**config.mk**
```make
export PLATFORM = ihp-sg13g2
export DESIGN_NAME = dram_req_dispatcher_flat
export DESIGN_NICKNAME = d
export VERILOG_FILES = /design/src/rtl/dram_req_dispatcher_if.sv /design/src/rtl/dram_req_dispatcher.sv /design/src/flat_wrapper.sv
export SDC_FILE = /design/constraint.sdc
export NUM_CORES = 1
export LEC_CHECK = 0
export ABC_AREA = 0
export BUFFER_PORTS_ARGS = -buffer_cell sg13g2_buf_2
export CAP_MARGIN = 20
export CORE_UTILIZATION = 35
export DETAILED_ROUTE_END_ITERATION = 6
export GPL_TIMING_DRIVEN = 0
export REMOVE_ABC_BUFFERS = 1
export SLEW_MARGIN = 20
export SYNTH_ARGS = -nofsm -noshare
export SYNTH_HDL_FRONTEND = slang
export SYNTH_SLANG_ARGS = --single-unit
```
**constraint.sdc**
```tcl
create_clock -name clk -period 1.5 [get_ports clk]
set_input_delay 0.3 -clock clk [delete_from_list [all_inputs] [get_ports clk]]
set_output_delay 0.3 -clock clk [all_outputs]
set_load 0.02 [all_outputs]
```
**src/rtl/dram_req_dispatcher_if.sv**
```systemverilog
`default_nettype none
// ============================================================================
// Module   : dram_req_dispatcher_if
// Purpose  : Bundles the request-FIFO handshake, refresh handshake and DRAM
//            command bus used by dram_req_dispatcher.
// Ports    : fifo_dataout/fifo_empty/fifo_rd_en - request FIFO side
//            ref_req/ref_ack                     - refresh handshake
//            cmd/row_addr/col_addr               - DRAM command bus
//            busy/req_done                       - status
//            master modport: the dispatcher; slave modport: its environment.
// Revision : 1.0 - initial release
// ============================================================================
interface dram_req_dispatcher_if #(
    parameter int ROW_W = 4,
    parameter int COL_W = 3
);
    localparam int REQ_W = 1 + ROW_W + COL_W;

    logic [REQ_W-1:0] fifo_dataout;
    logic             fifo_empty;
    logic             fifo_rd_en;
    logic             ref_req;
    logic             ref_ack;
    logic [2:0]       cmd;
    logic [ROW_W-1:0] row_addr;
    logic [COL_W-1:0] col_addr;
    logic             busy;
    logic             req_done;

    modport master (
        input  fifo_dataout, fifo_empty, ref_req,
        output fifo_rd_en, ref_ack, cmd, row_addr, col_addr, busy, req_done
    );

    modport slave (
        output fifo_dataout, fifo_empty, ref_req,
        input  fifo_rd_en, ref_ack, cmd, row_addr, col_addr, busy, req_done
    );
endinterface
`default_nettype wire

```
**src/rtl/dram_req_dispatcher.sv**
```systemverilog
`default_nettype none
// ============================================================================
// Module   : dram_req_dispatcher
// Purpose  : Pops {we,row,col} requests from a request FIFO and sequences
//            ACT -> RD/WR -> PRE on a single DRAM bank honouring tRCD, tRAS
//            and tRP; serves level refresh requests (REF, tRFC) from IDLE
//            with priority over pending requests.
// Ports    : clk, rst  - clock, synchronous active-high reset
//            bus       - dram_req_dispatcher_if.master (FIFO, refresh,
//                        command bus and status; all outputs registered)
// Revision : 1.0 - initial release
// ============================================================================
module dram_req_dispatcher #(
    parameter int ROW_W = 4,
    parameter int COL_W = 3,
    parameter int T_RCD = 2,
    parameter int T_RAS = 5,
    parameter int T_RP  = 2,
    parameter int T_RFC = 6
) (
    input  logic                  clk,
    input  logic                  rst,
    dram_req_dispatcher_if.master bus
);
    localparam int c_MAX_A  = (T_RCD > T_RAS) ? T_RCD : T_RAS;
    localparam int c_MAX_B  = (T_RP > T_RFC) ? T_RP : T_RFC;
    localparam int c_T_MAX  = (c_MAX_A > c_MAX_B) ? c_MAX_A : c_MAX_B;
    localparam int c_CNT_W  = $clog2(c_T_MAX + 1);

    // Each phase counter starts at 0 in the cycle its command is on the bus,
    // so an action due T cycles later is decided when the counter reads T-1.
    localparam logic [c_CNT_W-1:0] c_CNT_ONE  = c_CNT_W'(1);
    localparam logic [c_CNT_W-1:0] c_RCD_LAST = c_CNT_W'(T_RCD - 1);
    localparam logic [c_CNT_W-1:0] c_RAS_LAST = c_CNT_W'(T_RAS - 1);
    localparam logic [c_CNT_W-1:0] c_RP_LAST  = c_CNT_W'(T_RP - 1);
    localparam logic [c_CNT_W-1:0] c_RFC_LAST = c_CNT_W'(T_RFC - 1);

    localparam logic [2:0] c_CMD_NOP = 3'b000;
    localparam logic [2:0] c_CMD_ACT = 3'b001;
    localparam logic [2:0] c_CMD_RD  = 3'b010;
    localparam logic [2:0] c_CMD_WR  = 3'b011;
    localparam logic [2:0] c_CMD_PRE = 3'b100;
    localparam logic [2:0] c_CMD_REF = 3'b101;

    localparam logic [2:0] c_ST_IDLE     = 3'd0;
    localparam logic [2:0] c_ST_POP      = 3'd1;
    localparam logic [2:0] c_ST_FETCH    = 3'd2;
    localparam logic [2:0] c_ST_ACT_WAIT = 3'd3;
    localparam logic [2:0] c_ST_PRE_WAIT = 3'd4;
    localparam logic [2:0] c_ST_REF_WAIT = 3'd5;

    logic [2:0]         r_state;
    logic [c_CNT_W-1:0] r_cnt;
    logic [2:0]         r_cmd;
    logic               r_rd_en;
    logic               r_ref_ack;
    logic               r_req_done;
    logic               r_busy;
    logic [ROW_W-1:0]   r_row;
    logic [COL_W-1:0]   r_col;
    logic               r_we;

    logic [2:0]         w_state_next;
    logic [c_CNT_W-1:0] w_cnt_next;
    logic [2:0]         w_cmd_next;
    logic               w_rd_en_next;
    logic               w_ref_ack_next;
    logic               w_req_done_next;
    logic               w_busy_next;
    logic [ROW_W-1:0]   w_row_next;
    logic [COL_W-1:0]   w_col_next;
    logic               w_we_next;

    // Next-state and next-output decode; every output is the registered
    // version of its w_*_next value so the bus never sees combinational paths.
    always_comb begin
        w_state_next    = r_state;
        w_cnt_next      = r_cnt;
        w_cmd_next      = c_CMD_NOP;
        w_rd_en_next    = 1'b0;
        w_ref_ack_next  = 1'b0;
        w_req_done_next = 1'b0;
        w_row_next      = r_row;
        w_col_next      = r_col;
        w_we_next       = r_we;

        case (r_state)
            c_ST_IDLE: begin
                w_cnt_next = '0;
                if (bus.ref_req) begin
                    // Refresh wins over a non-empty FIFO.
                    w_state_next   = c_ST_REF_WAIT;
                    w_cmd_next     = c_CMD_REF;
                    w_ref_ack_next = 1'b1;
                end else if (!bus.fifo_empty) begin
                    w_state_next = c_ST_POP;
                    w_rd_en_next = 1'b1;
                end
            end
            c_ST_POP: begin
                // FIFO presents the popped word during the following cycle.
                w_state_next = c_ST_FETCH;
            end
            c_ST_FETCH: begin
                {w_we_next, w_row_next, w_col_next} = bus.fifo_dataout;
                w_cmd_next   = c_CMD_ACT;
                w_state_next = c_ST_ACT_WAIT;
                w_cnt_next   = '0;
            end
            c_ST_ACT_WAIT: begin
                w_cnt_next = r_cnt + c_CNT_ONE;
                if (r_cnt == c_RCD_LAST) begin
                    w_cmd_next = r_we ? c_CMD_WR : c_CMD_RD;
                end
                if (r_cnt == c_RAS_LAST) begin
                    w_cmd_next      = c_CMD_PRE;
                    w_req_done_next = 1'b1;
                    w_state_next    = c_ST_PRE_WAIT;
                    w_cnt_next      = '0;
                end
            end
            c_ST_PRE_WAIT: begin
                if (r_cnt == c_RP_LAST) begin
                    w_state_next = c_ST_IDLE;
                    w_cnt_next   = '0;
                end else begin
                    w_cnt_next = r_cnt + c_CNT_ONE;
                end
            end
            c_ST_REF_WAIT: begin
                if (r_cnt == c_RFC_LAST) begin
                    w_state_next = c_ST_IDLE;
                    w_cnt_next   = '0;
                end else begin
                    w_cnt_next = r_cnt + c_CNT_ONE;
                end
            end
            default: begin
                w_state_next = c_ST_IDLE;
                w_cnt_next   = '0;
            end
        endcase

        w_busy_next = (w_state_next != c_ST_IDLE);
    end

    // Reset drops any captured request: no RD/WR/PRE can follow it.
    always_ff @(posedge clk) begin
        if (rst) begin
            r_state    <= c_ST_IDLE;
            r_cnt      <= '0;
            r_cmd      <= c_CMD_NOP;
            r_rd_en    <= 1'b0;
            r_ref_ack  <= 1'b0;
            r_req_done <= 1'b0;
            r_busy     <= 1'b0;
            r_row      <= '0;
            r_col      <= '0;
            r_we       <= 1'b0;
        end else begin
            r_state    <= w_state_next;
            r_cnt      <= w_cnt_next;
            r_cmd      <= w_cmd_next;
            r_rd_en    <= w_rd_en_next;
            r_ref_ack  <= w_ref_ack_next;
            r_req_done <= w_req_done_next;
            r_busy     <= w_busy_next;
            r_row      <= w_row_next;
            r_col      <= w_col_next;
            r_we       <= w_we_next;
        end
    end

    assign bus.cmd        = r_cmd;
    assign bus.fifo_rd_en = r_rd_en;
    assign bus.ref_ack    = r_ref_ack;
    assign bus.req_done   = r_req_done;
    assign bus.busy       = r_busy;
    assign bus.row_addr   = r_row;
    assign bus.col_addr   = r_col;
endmodule
`default_nettype wire
```
**src/flat_wrapper.sv**
```systemverilog
// flat-port wrapper written by rule: the top's interface ports become plain ports
module dram_req_dispatcher_flat 
#(
    parameter int ROW_W = 4,
    parameter int COL_W = 3,
    parameter int T_RCD = 2,
    parameter int T_RAS = 5,
    parameter int T_RP  = 2,
    parameter int T_RFC = 6
)
  (clk, rst, bus_fifo_dataout, bus_fifo_empty, bus_ref_req, bus_fifo_rd_en, bus_ref_ack, bus_cmd, bus_row_addr, bus_col_addr, bus_busy, bus_req_done);
  dram_req_dispatcher_if #(.ROW_W(ROW_W), .COL_W(COL_W)) bus_i ();
  input  logic clk;
  input  logic rst;
  input wire logic [$bits(bus_i.fifo_dataout)-1:0] bus_fifo_dataout;
  input wire logic [$bits(bus_i.fifo_empty)-1:0] bus_fifo_empty;
  input wire logic [$bits(bus_i.ref_req)-1:0] bus_ref_req;
  output wire logic [$bits(bus_i.fifo_rd_en)-1:0] bus_fifo_rd_en;
  output wire logic [$bits(bus_i.ref_ack)-1:0] bus_ref_ack;
  output wire logic [$bits(bus_i.cmd)-1:0] bus_cmd;
  output wire logic [$bits(bus_i.row_addr)-1:0] bus_row_addr;
  output wire logic [$bits(bus_i.col_addr)-1:0] bus_col_addr;
  output wire logic [$bits(bus_i.busy)-1:0] bus_busy;
  output wire logic [$bits(bus_i.req_done)-1:0] bus_req_done;
  assign bus_i.fifo_dataout = bus_fifo_dataout;
  assign bus_i.fifo_empty = bus_fifo_empty;
  assign bus_i.ref_req = bus_ref_req;
  assign bus_fifo_rd_en = bus_i.fifo_rd_en;
  assign bus_ref_ack = bus_i.ref_ack;
  assign bus_cmd = bus_i.cmd;
  assign bus_row_addr = bus_i.row_addr;
  assign bus_col_addr = bus_i.col_addr;
  assign bus_busy = bus_i.busy;
  assign bus_req_done = bus_i.req_done;
  dram_req_dispatcher #(.ROW_W(ROW_W), .COL_W(COL_W), .T_RCD(T_RCD), .T_RAS(T_RAS), .T_RP(T_RP), .T_RFC(T_RFC)) u_core (.clk(clk), .rst(rst), .bus(bus_i));
endmodule
```
**ihp-sg13g2_excerpts/config.mk**
```make
# From ihp-sg13g2/config.mk (excerpt)
# The design's config.mk overrides what is set with ?=.
export DONT_USE_CELLS += \
sg13g2_lgcp_1 \
sg13g2_sighold \
sg13g2_slgcp_1 \
sg13g2_dfrbp_2
export IO_PLACER_V ?= Metal2
export IO_PLACER_H ?= Metal3
export CORE_MARGIN ?= 17.5
export PLACE_DENSITY ?= 0.65
export MIN_ROUTING_LAYER    ?= Metal2
export MAX_ROUTING_LAYER    ?= Metal5
```
**ihp-sg13g2_excerpts/tech.lef**
```lef
# From ihp-sg13g2/lef/sg13g2_tech.lef (excerpt)
LAYER Metal2
  TYPE ROUTING ;
  DIRECTION VERTICAL ;
  PITCH 0.48 ;
  WIDTH 0.20 ;
END Metal2
LAYER Metal3
  TYPE ROUTING ;
  DIRECTION HORIZONTAL ;
  PITCH 0.42 ;
  WIDTH 0.20 ;
END Metal3
LAYER Metal4
  TYPE ROUTING ;
  DIRECTION VERTICAL ;
  PITCH 0.48 ;
  WIDTH 0.20 ;
END Metal4
LAYER Metal5
  TYPE ROUTING ;
  DIRECTION HORIZONTAL ;
  PITCH 0.42 ;
  WIDTH 0.20 ;
END Metal5
# From ihp-sg13g2/lef/sg13g2_stdcell.lef (excerpt)
SITE CoreSite
  CLASS CORE ;
  SIZE 0.48 BY 3.78 ;
END CoreSite
```
**ihp-sg13g2_excerpts/setRC.tcl**
```tcl
# From ihp-sg13g2/setRC.tcl (excerpt)
# Resistance in kohm and capacitance in pF, per um of wire. Final timing uses extracted values instead.
set_layer_rc -layer Metal2 -resistance 2.53519E-03 -capacitance 1.69121E-04
set_layer_rc -layer Metal3 -resistance 1.54329E-03 -capacitance 1.82832E-04
set_layer_rc -layer Metal4 -resistance 6.31424E-04 -capacitance 1.66454E-04
set_layer_rc -layer Metal5 -resistance 6.84051E-04 -capacitance 8.57431E-05
set_wire_rc -signal -resistance 2.07259E-03 -capacitance 1.73072E-04
set_wire_rc -clock -resistance 2.48603E-03 -capacitance 1.44812E-04
```
**ihp-sg13g2_excerpts/cells.lib**
```liberty
/* An excerpt, not the whole library; the values are those that the flow read. Cells: for some kinds
   of gate, the type with the most instances after synthesis of run 1. It also covers part of the
   worst setup path after synthesis of run 1. Delay tables are given for some arcs of that path, cut
   to the rows and columns near its slews and loads. Of an arc's conditions, only those that set its
   delay on the path are kept. Everything else is left out. */
/* ihp-sg13g2/lib/sg13g2_stdcell_typ_1p20V_25C.lib */
library (sg13g2_stdcell_typ_1p20V_25C) {
  delay_model : table_lookup;
  capacitive_load_unit (1,pf);
  leakage_power_unit : "1pW";
  time_unit : "1ns";
  voltage_unit : "1V";
  nom_temperature : 25;
  nom_voltage : 1.2;
  operating_conditions (sg13g2_stdcell_typ_1p20V_25C) {
    process : 1;
    temperature : 25;
    voltage : 1.2;
  }
  lu_table_template (TIMING_DELAY_7x7ds1) {
    variable_1 : input_net_transition;
    variable_2 : total_output_net_capacitance;
  }
  cell (sg13g2_a21oi_1) {
    area : 9.072;
    cell_leakage_power : 114.477;
    pin (Y) {
      direction : "output";
      function : "!((A1*A2)+B1)";
      max_capacitance : 0.3;
    }
    pin (A1) {
      direction : "input";
      capacitance : 0.00301392;
    }
    pin (A2) {
      direction : "input";
      capacitance : 0.00304949;
    }
    pin (B1) {
      direction : "input";
      capacitance : 0.00287829;
    }
  }
  cell (sg13g2_and3_1) {
    area : 12.7008;
    pin (X) {
      direction : "output";
      function : "(A*B*C)";
      max_capacitance : 0.3;
      timing () {
        related_pin : "C";
        timing_sense : positive_unate;
        timing_type : combinational;
        cell_rise (TIMING_DELAY_7x7ds1) {
          index_1 ("0.0186, 0.0966");
          index_2 ("0.001, 0.0234, 0.039");
          values ( \
            "0.102966, 0.178324, 0.22243", \
            "0.132, 0.208011, 0.252019" \
          );
        }
      }
    }
    pin (A) {
      direction : "input";
      capacitance : 0.00253572;
    }
    pin (B) {
      direction : "input";
      capacitance : 0.00251441;
    }
    pin (C) {
      direction : "input";
      capacitance : 0.00252248;
    }
  }
  cell (sg13g2_buf_8) {
    area : 23.5872;
    pin (X) {
      direction : "output";
      function : "A";
      max_capacitance : 2.4;
      timing () {
        related_pin : "A";
        timing_sense : positive_unate;
        timing_type : combinational;
        cell_fall (TIMING_DELAY_7x7ds1) {
          index_1 ("0.0186, 0.0966, 0.174");
          index_2 ("0.001, 0.1872");
          values ( \
            "0.0630408, 0.128584", \
            "0.100198, 0.166951", \
            "0.124937, 0.193854" \
          );
        }
      }
    }
    pin (A) {
      direction : "input";
      capacitance : 0.00856578;
    }
  }
  cell (sg13g2_dfrbpq_1) {
    area : 48.9888;
    cell_leakage_power : 510.516;
    pin (Q) {
      direction : "output";
      function : "IQ";
      max_capacitance : 0.3;
      timing () {
        related_pin : "CLK";
        timing_sense : non_unate;
        timing_type : rising_edge;
        cell_fall (TIMING_DELAY_7x7ds1) {
          index_1 ("0.0186, 0.0966, 0.174");
          index_2 ("0.001, 0.0234");
          values ( \
            "0.154285, 0.209118", \
            "0.191894, 0.246853", \
            "0.217177, 0.272107" \
          );
        }
      }
    }
    pin (CLK) {
      direction : "input";
      capacitance : 0.00276968;
    }
    pin (D) {
      direction : "input";
      capacitance : 0.00141962;
    }
    pin (RESET_B) {
      direction : "input";
      capacitance : 0.00508666;
    }
    ff (IQ,IQN) {
      clear : "RESET_B'";
      clocked_on : "CLK";
      next_state : "D";
    }
  }
  cell (sg13g2_nand2_1) {
    area : 7.2576;
    cell_leakage_power : 81.2456;
    pin (Y) {
      direction : "output";
      function : "!(A*B)";
      max_capacitance : 0.3;
    }
    pin (A) {
      direction : "input";
      capacitance : 0.00288593;
    }
    pin (B) {
      direction : "input";
      capacitance : 0.00297812;
    }
  }
  cell (sg13g2_nand2b_1) {
    area : 9.072;
    pin (Y) {
      direction : "output";
      function : "!(!A_N*B)";
      max_capacitance : 0.3;
      timing () {
        related_pin : "A_N";
        timing_sense : positive_unate;
        timing_type : combinational;
        cell_fall (TIMING_DELAY_7x7ds1) {
          index_1 ("0.0186, 0.0966");
          index_2 ("0.001, 0.0234");
          values ( \
            "0.0626503, 0.158686", \
            "0.0948581, 0.191487" \
          );
        }
      }
    }
    pin (A_N) {
      direction : "input";
      capacitance : 0.00224218;
    }
    pin (B) {
      direction : "input";
      capacitance : 0.00302537;
    }
  }
  cell (sg13g2_nor2_1) {
    area : 7.2576;
    cell_leakage_power : 82.9235;
    pin (Y) {
      direction : "output";
      function : "!(A+B)";
      max_capacitance : 0.3;
    }
    pin (A) {
      direction : "input";
      capacitance : 0.00304068;
    }
    pin (B) {
      direction : "input";
      capacitance : 0.00291906;
    }
  }
  cell (sg13g2_o21ai_1) {
    area : 9.072;
    cell_leakage_power : 126.64;
    pin (Y) {
      direction : "output";
      function : "!((A1+A2)*B1)";
      max_capacitance : 0.3;
      timing () {
        related_pin : "A2";
        timing_sense : negative_unate;
        timing_type : combinational;
        cell_rise (TIMING_DELAY_7x7ds1) {
          index_1 ("0.0186, 0.0966");
          index_2 ("0.001, 0.0234");
          values ( \
            "0.0584838, 0.216364", \
            "0.0878974, 0.251992" \
          );
        }
      }
    }
    pin (A1) {
      direction : "input";
      capacitance : 0.00337155;
    }
    pin (A2) {
      direction : "input";
      capacitance : 0.0033406;
    }
    pin (B1) {
      direction : "input";
      capacitance : 0.00320963;
    }
  }
  cell (sg13g2_xnor2_1) {
    area : 14.5152;
    pin (Y) {
      direction : "output";
      function : "!(A^B)";
      max_capacitance : 0.3;
      timing () {
        related_pin : "B";
        timing_sense : positive_unate;
        timing_type : combinational;
        when : "A";
        cell_rise (TIMING_DELAY_7x7ds1) {
          index_1 ("0.0186, 0.0966, 0.174");
          index_2 ("0.001, 0.0234");
          values ( \
            "0.0680719, 0.134896", \
            "0.100331, 0.168662", \
            "0.121679, 0.190904" \
          );
        }
      }
    }
    pin (A) {
      direction : "input";
      capacitance : 0.00562179;
    }
    pin (B) {
      direction : "input";
      capacitance : 0.00508831;
    }
  }
}
```
== Cells and area after synthesis of run 1, for the excerpt's cell types ==
{| class="wikitable"
|+ Instances and area
! cell type !! number !! total area (um2)
|-
| dfrbpq_1 || 21 || 1,028.8
|-
| nand2_1 || 20 || 145.2
|-
| a21oi_1 || 12 || 108.9
|-
| nor2_1 || 8 || 58.1
|-
| o21ai_1 || 7 || 63.5
|-
| nand2b_1 || 3 || 27.2
|-
| buf_8 || 2 || 47.2
|-
| xnor2_1 || 1 || 14.5
|-
| and3_1 || 1 || 12.7
|-
| other types (16) || 37 || 357.4
|-
| all cells || 112 || 1,863.4
|}

== Slew, load and delay along the worst setup path after synthesis of run 1 ==
OpenSTA, ideal clock, no wires.

* Kind: register to register
* Launch clock arrival: 0.0000 ns

{| class="wikitable"
|+ Arc by arc
! cell type !! timing arc !! edges !! input slew (ns) !! fanout !! load (pF) !! cell delay (ns)
|-
| dfrbpq_1 || CLK->Q || rise->fall || 0.0000 || 3 || 0.0140 || 0.1771
|-
| buf_8 || A->X || fall->fall || 0.0518 || 10 || 0.0313 || 0.0896
|-
| nand2b_1 || A_N->Y || fall->fall || 0.0283 || 4 || 0.0124 || 0.1156
|-
| o21ai_1 || A2->Y || fall->rise || 0.0847 || 2 || 0.0082 || 0.1359
|-
| xnor2_1 || B->Y || rise->rise || 0.1234 || 1 || 0.0026 || 0.1125
|-
| and3_1 || C->X || rise->rise || 0.0692 || 1 || 0.0014 || 0.1232
|}

* Arrival: 0.7540 ns
* Data required time: 1.3820 ns
* Slack: 0.6280 ns

==> impl_metrics.csv, run 1 <==
group,metric,value,unit
timing,timing_worst_slew_pin_value,0.267,ns
final_layout,final_area,2300,um^2
pwr,total_power,1530,uW
pwr,intPower,1150,uW
worst_hold_path,hold_depth,2,
final_layout,synthToLayoutAreaGrowth,23.7,%
routing,vias_per_cell,5.04,
synthesis,synth.avg_cell_area,16.6,um^2
timing,final-hold-violation-count,0,
synthesis,syn-instance-count,112,
timing,setup_total_negative_slack,0,ns
placement,io_buffers,25,
cts,cts_inserted_buffers,5,
run_status,outcome,"finished, final reports clean",
timing,number_of_max_fanout_violations_in_the_final_report,0,
critical_path,worstSetupEndpointType,"flop",
cts,clock_latency,0.18,ns
floorplanning,tap_cells,0,
synthesis,yosys_warnings,1,
routing,wire_per_inst,19.9,um
pwr,power.switching,378,uW
cts,cts.htree.levels,2,
timing,fmaxAchievable,839,MHz
timing,period_share,79.5,%
final_layout,finish.net_count,178,
synthesis,yosysSeqAreaShare,55.2,%
critical_path,critPathMostFrequentCell,"sg13g2_buf_1",
critical_path,reg2regPathDepth,6,
worst_hold_path,hold_path_class,"in2reg",
floorplanning,die_area,11700,um^2
final_layout,multiInputGateArea,724,um^2
critical_path,cp_data_arrival_time,1.24,ns
final_layout,antenna_cells_inserted,0,
pwr,power.static_leakage,0.170,uW
routing,drt-metal2-wl,1790,um
cts,number_of_hold_repair_buffers_added_at_the_cts_stage,0,
placement,hpwlAfterDp,2590,um
routing,finalWirelength,3320,um
critical_path,critPathMaxFanout,8,
timing,setup_repair_after_global_routing_missed_its_margin,"false",
placement,place_area,2220,um^2
job,maxCapViolations,0,
grt,grt_usage,4.32,%
timing,timing_max_transition_violations_final,0,
final_layout,drive_above_1_share,18.6,%
floorplanning,effective_utilization_at_floorplan,37.8,%
timing,fin_skew,0.00294,ns
critical_path,critical_path.cell_chain,"buf_1 > buf_1 > inv_1 > nor4_1 > a21oi_1 > o21ai_1",
synthesis,yosys_most_used_dff,"sg13g2_dfrbpq_1",
critical_path,cpPeakStageDelay,0.24,ns
grt,grt_max_degree,9,
pwr,share_clk_of_total_power,16.3,%
synthesis,synth_area_leader_cell,"sg13g2_dfrbpq_1",
timing,layout_setup_ws,0.308,ns
critical_path,r2r-end,"u_core.r_state[2]",
cts,post_cts_resized,0,
grt,antenna_found_initial,0,
timing,setup_viol,0,
critical_path,critPathLaunchType,"flop",
floorplanning,die_height,108,um
critical_path,cp.required,1.55,ns
pwr,pwr-share-seq,60.0,%
cts,cts.root.buffer_cell,"sg13g2_buf_4",
synthesis,ys_ff_latch,21,
routing,drt_iter0_drc,52,
critical_path,timing.setup.critical_path_class,"reg2reg",
final_layout,register_area,1030,um^2
routing,post-route-drc-count,0,
pwr,combPwrFrac,23.8,%
floorplanning,die-width,108,um
floorplanning,design.core.area,4930,um^2
synthesis,synth_cell_type_count,25,
synthesis,yosysTopAreaCellShare,55.2,%
pwr,irDropWorstVdd,7.33,mV
critical_path,crit-reg2reg-launch,"u_core.r_state[1]",
cts,clk_pin_slew_worst_paths,0.04,ns
worst_hold_path,worst_case_hold_path_end_point,"u_core.bus.fifo_rd_en",
cts,ctsLongestPathBuffers,2,
routing,routed_length_on_metal3,1480,um
timing,fin_crit,1.19,ns
critical_path,rrSetupSlack,0.31,ns
grt,grt_first_pass_wirelength,5460,um
cts,cts_tree,"built",
floorplanning,io_pins,26,
cts,cts_setup_buffers,0,
routing,metal4WireLength,47,um
grt,grt_pass1_vias,920,
placement,placement.setup.worst_slack,0.325,ns
timing,slew_headroom,89.4,%
pwr,power.switching_fraction,24.7,%
synthesis,synthTopCellsByArea,"sg13g2_dfrbpq_1 55%, sg13g2_nand2_1 7.8%, sg13g2_a21oi_1 5.8%",
synthesis,netlist_area,1860,um^2
grt,grt_overflow,0,
worst_hold_path,timing.hold.worst.start,"bus_fifo_empty",
routing,antenna_left,0,
floorplanning,core.rowCount,18,
critical_path,setup.worst_path.start,"u_core.r_state[1]",
routing,drtPass1Iterations,4,
cts,cts.sinks,21,
routing,dr_total_vias,841,
pwr,power.density_cell_area,664,nW/um^2
placement,finalWeightedCongestion,0.499,
final_layout,fillers,311,
critical_path,critical-path-slowest-cell,"sg13g2_nor4_1",
[worst max-delay path: cells and delay by family (launching register included)]
family                 cells  cell delay (ns)
AO/OA/AOI/OAI              2             0.21
flip-flops                 1             0.19
AND/OR/NAND/NOR            1             0.24
buffers and inverters      3             0.42
[layout by cell type (no fill, tap or decap)]
cell type and count:
sg13g2_buf_2 25, sg13g2_dfrbpq_1 21, sg13g2_tiehi 21, sg13g2_nand2_1 20
sg13g2_a21oi_1 12, sg13g2_inv_1 9, sg13g2_nor2_1 8, sg13g2_o21ai_1 7
sg13g2_buf_1 7, sg13g2_buf_4 5, sg13g2_nor3_1 4, sg13g2_nor4_1 4
sg13g2_and2_1 4, sg13g2_nand2b_1 3, sg13g2_a21o_1 3, sg13g2_nor2b_1 3
sg13g2_a221oi_1 2, sg13g2_nand3_1 2, sg13g2_nor2b_2 1, sg13g2_xor2_1 1
sg13g2_mux2_1 1, sg13g2_xnor2_1 1, sg13g2_and3_1 1, sg13g2_or2_1 1
sg13g2_a22oi_1 1
[cells in the mapped netlist, types with 2 or more instances]
library cell and n:
sg13g2_and2_1 4, sg13g2_nor2b_1 3, sg13g2_nand2_1 20, sg13g2_nor3_1 4
sg13g2_o21ai_1 7, sg13g2_a21o_1 3, sg13g2_nand3_1 2, sg13g2_nor4_1 4
sg13g2_a221oi_1 2, sg13g2_inv_1 6, sg13g2_a21oi_1 12, sg13g2_dfrbpq_1 21
sg13g2_buf_1 2, sg13g2_nand2b_1 3, sg13g2_buf_8 2, sg13g2_nor2_1 8
[flip-flops by register name, indices dropped and copies added, names as in the netlist]
signal,flops
u_core.bus.col_addr,3
u_core.bus.ref_ack,1
u_core.bus.busy,1
u_core.r_we,1
u_core.r_cnt,3
u_core.bus.req_done,1
u_core.bus.row_addr,4
u_core.bus.fifo_rd_en,1
u_core.bus.cmd,3
u_core.r_state,3
[per-layer routing]
metal,global-route usage [%],share of wire (%),up-vias
Metal1,-,-,481
Metal2,11.1,54,346
Metal3,6.69,45,14
Metal4,0,1.4,0
Metal5,0,0,-
[layout make-up]
type | instances | share of cell area (%)
multi-input cells | 79 | 31.4
clock buffers | 5 | 3.15
repair buffers | 32 | 12.0
clock inverters | 3 | 0.709
inverters | 6 | 1.42
flip-flops and latches | 21 | 44.6
tie cells | 21 | 6.61
[worst max path at each step]
stage / to / slack, ns / cells past startpoint
after floorplan: u_core.r_cnt[2] / 0.63 / 4
after global placement: u_core.r_state[2] / 0.49 / 5
after detailed placement: u_core.r_state[2] / 0.32 / 6
after CTS: u_core.r_state[2] / 0.30 / 6
after global routing: u_core.r_state[2] / 0.22 / 6
final: u_core.r_state[2] / 0.31 / 6
[power groups by stage]
stage | combinational [uW] | sequential, uW | clock [uW]
finish | 364 | 917 | 249
global route | 407 | 925 | 283
detailed placement | 361 | 927 | 0
CTS | 364 | 919 | 262
floorplan | 178 | 979 | 0
global placement | 292 | 965 | 0
[logic make-up (layout without fill, tap and decap cells)]
group	after synthesis	in the layout	synth area share (%)
DFF	21	21	55.2
AOI/OAI and AO/OA	25	25	13.4
muxes	1	1	0.974
xor gates and xnor gates	2	2	1.56
other	1	21	0.389
buffers and inverters	11	46	5.55
and+or+nand+nor	51	51	22.9
[per-stage QoR]
| stage | hold WS [ns] | cells | utilization, % |
|---|---|---|---|
| 6_report | 0.238 | 167 | 46.7 |
| 2_1_floorplan | 0.272 | 127 | - |
| 4_1_cts | 0.232 | 167 | 46.7 |
| 5_1_grt | 0.229 | 167 | 46.7 |
| 3_3_place_gp | 0.286 | 152 | 43.9 |
| 3_5_place_dp | 0.294 | 159 | 44.9 |
(Power assumes the default switching activity.)
==> run 2: changes to the inputs <==
Settings changed: ABC_AREA 0 to 1.
Clock period 1.5 ns to 1.1 ns, I/O delays scaled along.
==> run 2 against run 1 <==
Net effect: register-to-register slack worse by 0.21 ns; maximum frequency up 19%; die area down 2.2%; synthesized cell count unchanged; global-route usage down 0.13 points; first-iteration DRC count down 25%; critical path type unchanged; largest cell class unchanged.
==> impl_metrics.csv, run 2 <==
group,metric,value,unit
run_status,outcome,"finished, final reports clean",
grt,grt_pass1_vias,857,
cts,cts.htree.levels,2,
synthesis,ys_ff_latch,21,
worst_hold_path,hold_path_class,"in2reg",
routing,vias_per_cell,4.92,
final_layout,multiInputGateArea,631,um^2
floorplanning,die_height,107,um
timing,fin_skew,0.00521,ns
pwr,total_power,2450,uW
placement,finalWeightedCongestion,0.459,
final_layout,drive_above_1_share,27.2,%
floorplanning,tap_cells,0,
synthesis,yosys_warnings,1,
synthesis,synthTopCellsByArea,"sg13g2_dfrbpq_1 57%, sg13g2_a21oi_1 7.0%, sg13g2_o21ai_1 5.5%",
routing,dr_total_vias,832,
timing,setup_total_negative_slack,0,ns
timing,setup_viol,0,
final_layout,most_common_cell_after_layout_fill_and_taps_aside,"sg13g2_buf_2",
final_layout,largest_reg_flops,4,
final_layout,antenna_cells_inserted,0,
cts,clk_pin_slew_worst_paths,0.04,ns
critical_path,worstSetupEndpointType,"flop",
timing,timing_max_transition_violations_final,0,
critical_path,cp_data_arrival_time,1.08,ns
pwr,irDropWorstVdd,4.11,mV
critical_path,timing.setup.critical_path_class,"reg2reg",
synthesis,netlist_area,1800,um^2
synthesis,synth_most_common_cell,"sg13g2_dfrbpq_1",
final_layout,fillers,313,
routing,wire_per_inst,18.5,um
timing,fmaxAchievable,997,MHz
synthesis,synth_commonest_cells,"21 x sg13g2_dfrbpq_1, 14 x sg13g2_a21oi_1, 13 x sg13g2_inv_1, 13 x sg13g2_nand2_1, 11 x sg13g2_o21ai_1",
synthesis,yosys_most_used_dff,"sg13g2_dfrbpq_1",
timing,setup_repair_after_global_routing_missed_its_margin,"false",
routing,post-route-drc-count,0,
job,maxCapViolations,0,
routing,drt_iter0_drc,39,
routing,antenna_left,0,
critical_path,critPathLaunchType,"flop",
pwr,power.static_leakage,0.162,uW
placement,place_area,2180,um^2
cts,cts_tree,"built",
cts,cts_inserted_buffers,5,
synthesis,yosysTopAreaCellShare,57.1,%
final_layout,final_cell_mix,"25 x sg13g2_buf_2, 21 x sg13g2_tiehi, 19 x sg13g2_dfrbpq_1, 16 x sg13g2_inv_1, 14 x sg13g2_a21oi_1",
pwr,power.density_cell_area,1070,nW/um^2
cts,ctsLongestPathBuffers,2,
grt,grt_first_pass_wirelength,4890,um
grt,grt_usage,4.19,%
grt,grt_overflow,0,
timing,number_of_max_fanout_violations_in_the_final_report,0,
timing,fin_crit,1.00,ns
final_layout,final_area,2300,um^2
floorplanning,design.core.area,4830,um^2
routing,finalWirelength,3130,um
final_layout,finish.net_count,180,
critical_path,critPathMaxFanout,8,
synthesis,synth.avg_cell_area,16.1,um^2
synthesis,synth_cell_type_count,23,
floorplanning,io_pins,26,
final_layout,register_area,1030,um^2
timing,slew_headroom,90.8,%
cts,cts.root.buffer_cell,"sg13g2_buf_4",
timing,period_share,91.2,%
floorplanning,die_area,11400,um^2
cts,cts.sinks,21,
final_layout,final_core_utilization,47.6,%
critical_path,cp.required,1.18,ns
timing,timing_worst_slew_pin_value,0.231,ns
floorplanning,effective_utilization_at_floorplan,37.3,%
synthesis,synth_area_leader_cell,"sg13g2_dfrbpq_1",
placement,hpwlAfterDp,2550,um
final_layout,synthToLayoutAreaGrowth,27.7,%
synthesis,syn-instance-count,112,
synthesis,yosysSeqAreaShare,57.1,%
grt,antenna_found_initial,0,
grt,grt_max_degree,9,
routing,drtPass1Iterations,4,
cts,clock_latency,0.19,ns
floorplanning,core.rowCount,18,
timing,final-hold-violation-count,0,
placement,io_buffers,25,
floorplanning,die-width,107,um
run 2: cell type report:
class | count | share of cell area [%]
clock buffers | 5 | 3.15
clock inverters | 3 | 0.710
inverters | 18 | 4.81
multi-input cells | 70 | 27.4
flip-flops and latches | 21 | 44.9
tie cells | 21 | 6.62
repair buffers | 31 | 12.4
run 2: cells by family after synthesis:
kind of cell	count (synthesis)	share of synthesized area, %
simple gates	45	22.5
other cells	1	0.403
flops	21	57.1
compound gates	25	12.6
buf+inv	20	7.45
run 2: critical path, stage by stage (launching register included):
cell	delay [ns]
sg13g2_dfrbpq_2	0.22
sg13g2_nor2_2	0.06
sg13g2_nand2_2	0.05
sg13g2_buf_4	0.12
sg13g2_buf_4	0.12
sg13g2_nor2b_2	0.13
sg13g2_nand3_1	0.09
sg13g2_nand2_1	0.05
sg13g2_nand2_1	0.05
run 2: path summary, 6_finish.rpt:
check,startpoint,to,slack [ns],cells past startpoint
setup / recovery,u_core.r_state[2],u_core.bus.busy,0.1,8
hold / removal,bus_fifo_empty,u_core.bus.fifo_rd_en,0.16,2
setup reg to reg,u_core.r_state[2],u_core.bus.busy,0.1,8
hold reg to reg,u_core.bus.row_addr[0],u_core.bus.row_addr[0],0.29,2
run 2: per-stage QoR:
stage          setup slack (ns)  instances  hold slack [ns]
6_report                 0.0969        169            0.155
5_1_grt                  0.0188        169            0.143
3_3_place_gp              0.125        155            0.276
2_1_floorplan             0.242        130            0.266
3_5_place_dp             -0.113        159            0.279
4_1_cts                  0.0154        167            0.148
run 2: per-layer routing:
metal   wire [um]  track usage (%)
Metal2       1970             12.3
Metal4         23                0
Metal3       1130             5.32
Metal5          0                0
run 2: power by group:
group	switching [uW]	internal [uW]
clock network	170	175
registers	98.3	1330
logic	400	279
total	669	1780
run 2: timing repair:
item,in CTS,in global routing
gates resized for setup,3,3
gates cloned,0,0
hold endpoints to repair,0,0
hold buffers,0,0
setup endpoints to repair,3,1
setup buffers,0,2
==> run 3: changes to the inputs <==
Settings changed: CELL_PAD_IN_SITES_DETAIL_PLACEMENT set to 0, CELL_PAD_IN_SITES_GLOBAL_PLACEMENT set to 1, PLACE_DENSITY_LB_ADDON set to 0.1.
==> run 3 against run 2 <==
Net effect: utilization stayed put; die area stayed put; final area stayed put; non-clock buffer count stayed put; worst hold slack worse by 0.0016 ns; sequential share of layout area stayed put; sequential power hardly changed; flip-flop and latch count stayed put; clock skew is 0.0013 ns higher; first-iteration DRC count is 51% higher; register-to-register slack better by 0.02 ns; highest routed layer unchanged.
==> impl_metrics.csv, run 3 (same netlist as run 2, synthesis figures left out) <==
group,metric,value,unit
run_status,outcome,"finished, final reports clean",
critical_path,r2r-end,"u_core.bus.busy",
placement,io_buffers,25,
job,maxCapViolations,0,
critical_path,cp.required,1.18,ns
final_layout,finish.net_count,180,
final_layout,layout.cells.non_filler,169,
floorplanning,die_area,11400,um^2
grt,grt_first_pass_wirelength,5100,um
routing,wire_per_inst,18.5,um
grt,grt_use_metal3,6.40,%
cts,cts.htree.levels,2,
grt,antenna_found_initial,0,
timing,final-hold-violation-count,0,
final_layout,fillers,307,
timing,setup_viol,0,
timing,slew_headroom,90.3,%
final_layout,antenna_cells_inserted,0,
timing,period_share,89.3,%
routing,drt_iter0_drc,59,
timing,fin_skew,0.00655,ns
final_layout,final_cell_mix,"25 x sg13g2_buf_2, 21 x sg13g2_tiehi, 19 x sg13g2_dfrbpq_1, 16 x sg13g2_inv_1, 14 x sg13g2_a21oi_1",
routing,vias_per_cell,4.91,
grt,globalRoutemetal2Util,11.3,%
floorplanning,core.rowCount,18,
critical_path,critPathLaunchType,"flop",
placement,finalWeightedCongestion,0.472,
critical_path,crit-reg2reg-launch,"u_core.r_state[0]",
critical_path,critPathMaxFanout,4,
placement,hpwlAfterDp,2460,um
timing,number_of_max_fanout_violations_in_the_final_report,0,
critical_path,reg2regPathDepth,7,
routing,post-route-drc-count,0,
timing,fmaxAchievable,1020,MHz
cts,clock_latency,0.19,ns
critical_path,setup.worst_path.start,"u_core.r_state[0]",
grt,groute.layer.metal4.usage,0,%
timing,timing_max_transition_violations_final,0,
critical_path,critPathCapture,"u_core.bus.busy",
final_layout,final_core_utilization,47.6,%
cts,cts.root.buffer_cell,"sg13g2_buf_4",
floorplanning,die_height,107,um
final_layout,most_common_cell_after_layout_fill_and_taps_aside,"sg13g2_buf_2",
routing,drtPass1Iterations,4,
timing,setup_total_negative_slack,0,ns
grt,grt_max_degree,9,
floorplanning,effective_utilization_at_floorplan,37.3,%
final_layout,drive_above_1_share,27.2,%
critical_path,rrSetupSlack,0.12,ns
critical_path,cp_data_arrival_time,1.06,ns
floorplanning,design.core.area,4830,um^2
routing,dr_total_vias,830,
grt,grt_pass1_vias,880,
cts,clk_pin_slew_worst_paths,0.05,ns
floorplanning,tap_cells,0,
floorplanning,die-width,107,um
grt,grt.busiest_layer,"Metal2",
cts,ctsLongestPathBuffers,2,
timing,timing_worst_slew_pin_value,0.242,ns
routing,finalWirelength,3130,um
cts,cts_tree,"built",
pwr,power.density_cell_area,1070,nW/um^2
cts,number_of_hold_repair_buffers_added_at_the_cts_stage,0,
final_layout,largest_reg_flops,4,
routing,antenna_left,0,
cts,cts.sinks,21,
grt,grt_usage,4.27,%
pwr,irDropWorstVdd,12.1,mV
pwr,power.static_leakage,0.165,uW
floorplanning,io_pins,26,
grt,grt_overflow,0,
cts,cts_inserted_buffers,5,
final_layout,synthToLayoutAreaGrowth,27.7,%
placement,place.detailed.instances,159,
critical_path,worstSetupEndpointType,"flop",
timing,fin_crit,0.982,ns
critical_path,timing.setup.critical_path_class,"reg2reg",
worst_hold_path,hold_path_class,"in2reg",
-- run 3: cell counts in the layout (fill, tap and decap cells not counted) --
No cell type changed its count.
-- run 3: through the flow --
stage	cell area [um^2]	power, uW	hold WS [ns]	setup WS [ns]
2_1_floorplan	1920	1860	0.266	0.242
3_3_place_gp	2150	2060	0.276	0.0996
3_5_place_dp	2180	2080	0.279	-0.126
4_1_cts	2270	2450	0.154	0.00231
5_1_grt	2300	2620	0.150	-0.000266
6_report	2300	2460	0.154	0.118
-- run 3: layout make-up --
cell class              instances  area (um^2)  share of cell area (%)
clock buffers                   5         72.6                    3.15
clock inverters                 3         16.3                   0.710
inverters                      18          111                    4.81
multi-input cells              70          631                    27.4
flip-flops and latches         21         1030                    44.9
tie cells                      21          152                    6.62
repair buffers                 31          285                    12.4
-- run 3: what timing repair did --
item,4_1_cts,5_1_grt
endpoints found under the setup margin,3,1
setup buffers,0,2
pin swaps,0,1
resized for setup,3,3
-- run 3: power breakdown --
group	internal, uW	switching [uW]	total (uW)
logic	278	407	685
registers	1330	86.3	1420
clock network	176	179	355
total	1780	673	2460
-- run 3: metal layers --
metal	vias to the layer above	routed length [um]
Metal3	6	1340
Metal2	351	1750
Metal4	0	42
Metal5	-	0
Metal1	473	-
-- run 3: how the worst min path moves through the flow --
stage	from	to	slack, ns	depth (start not counted)
floorplan	u_core.r_we	u_core.r_we	0.27	2
global placement	u_core.bus.col_addr[1]	u_core.bus.col_addr[1]	0.28	2
detailed placement	u_core.bus.row_addr[2]	u_core.bus.row_addr[2]	0.28	2
CTS	bus_fifo_empty	u_core.bus.fifo_rd_en	0.15	2
global route	bus_fifo_empty	u_core.bus.fifo_rd_en	0.15	2
finish	bus_fifo_empty	u_core.bus.fifo_rd_en	0.15	2
-- run 3: critical path, cell delays in order, from the launching register on --
cell             delay (ns)
sg13g2_dfrbpq_2        0.21
sg13g2_buf_1           0.12
sg13g2_nand3_1         0.19
sg13g2_nor2_2          0.14
sg13g2_nor2b_2         0.06
sg13g2_nand3_1         0.04
sg13g2_nand2_1         0.06
sg13g2_nand2_1         0.04
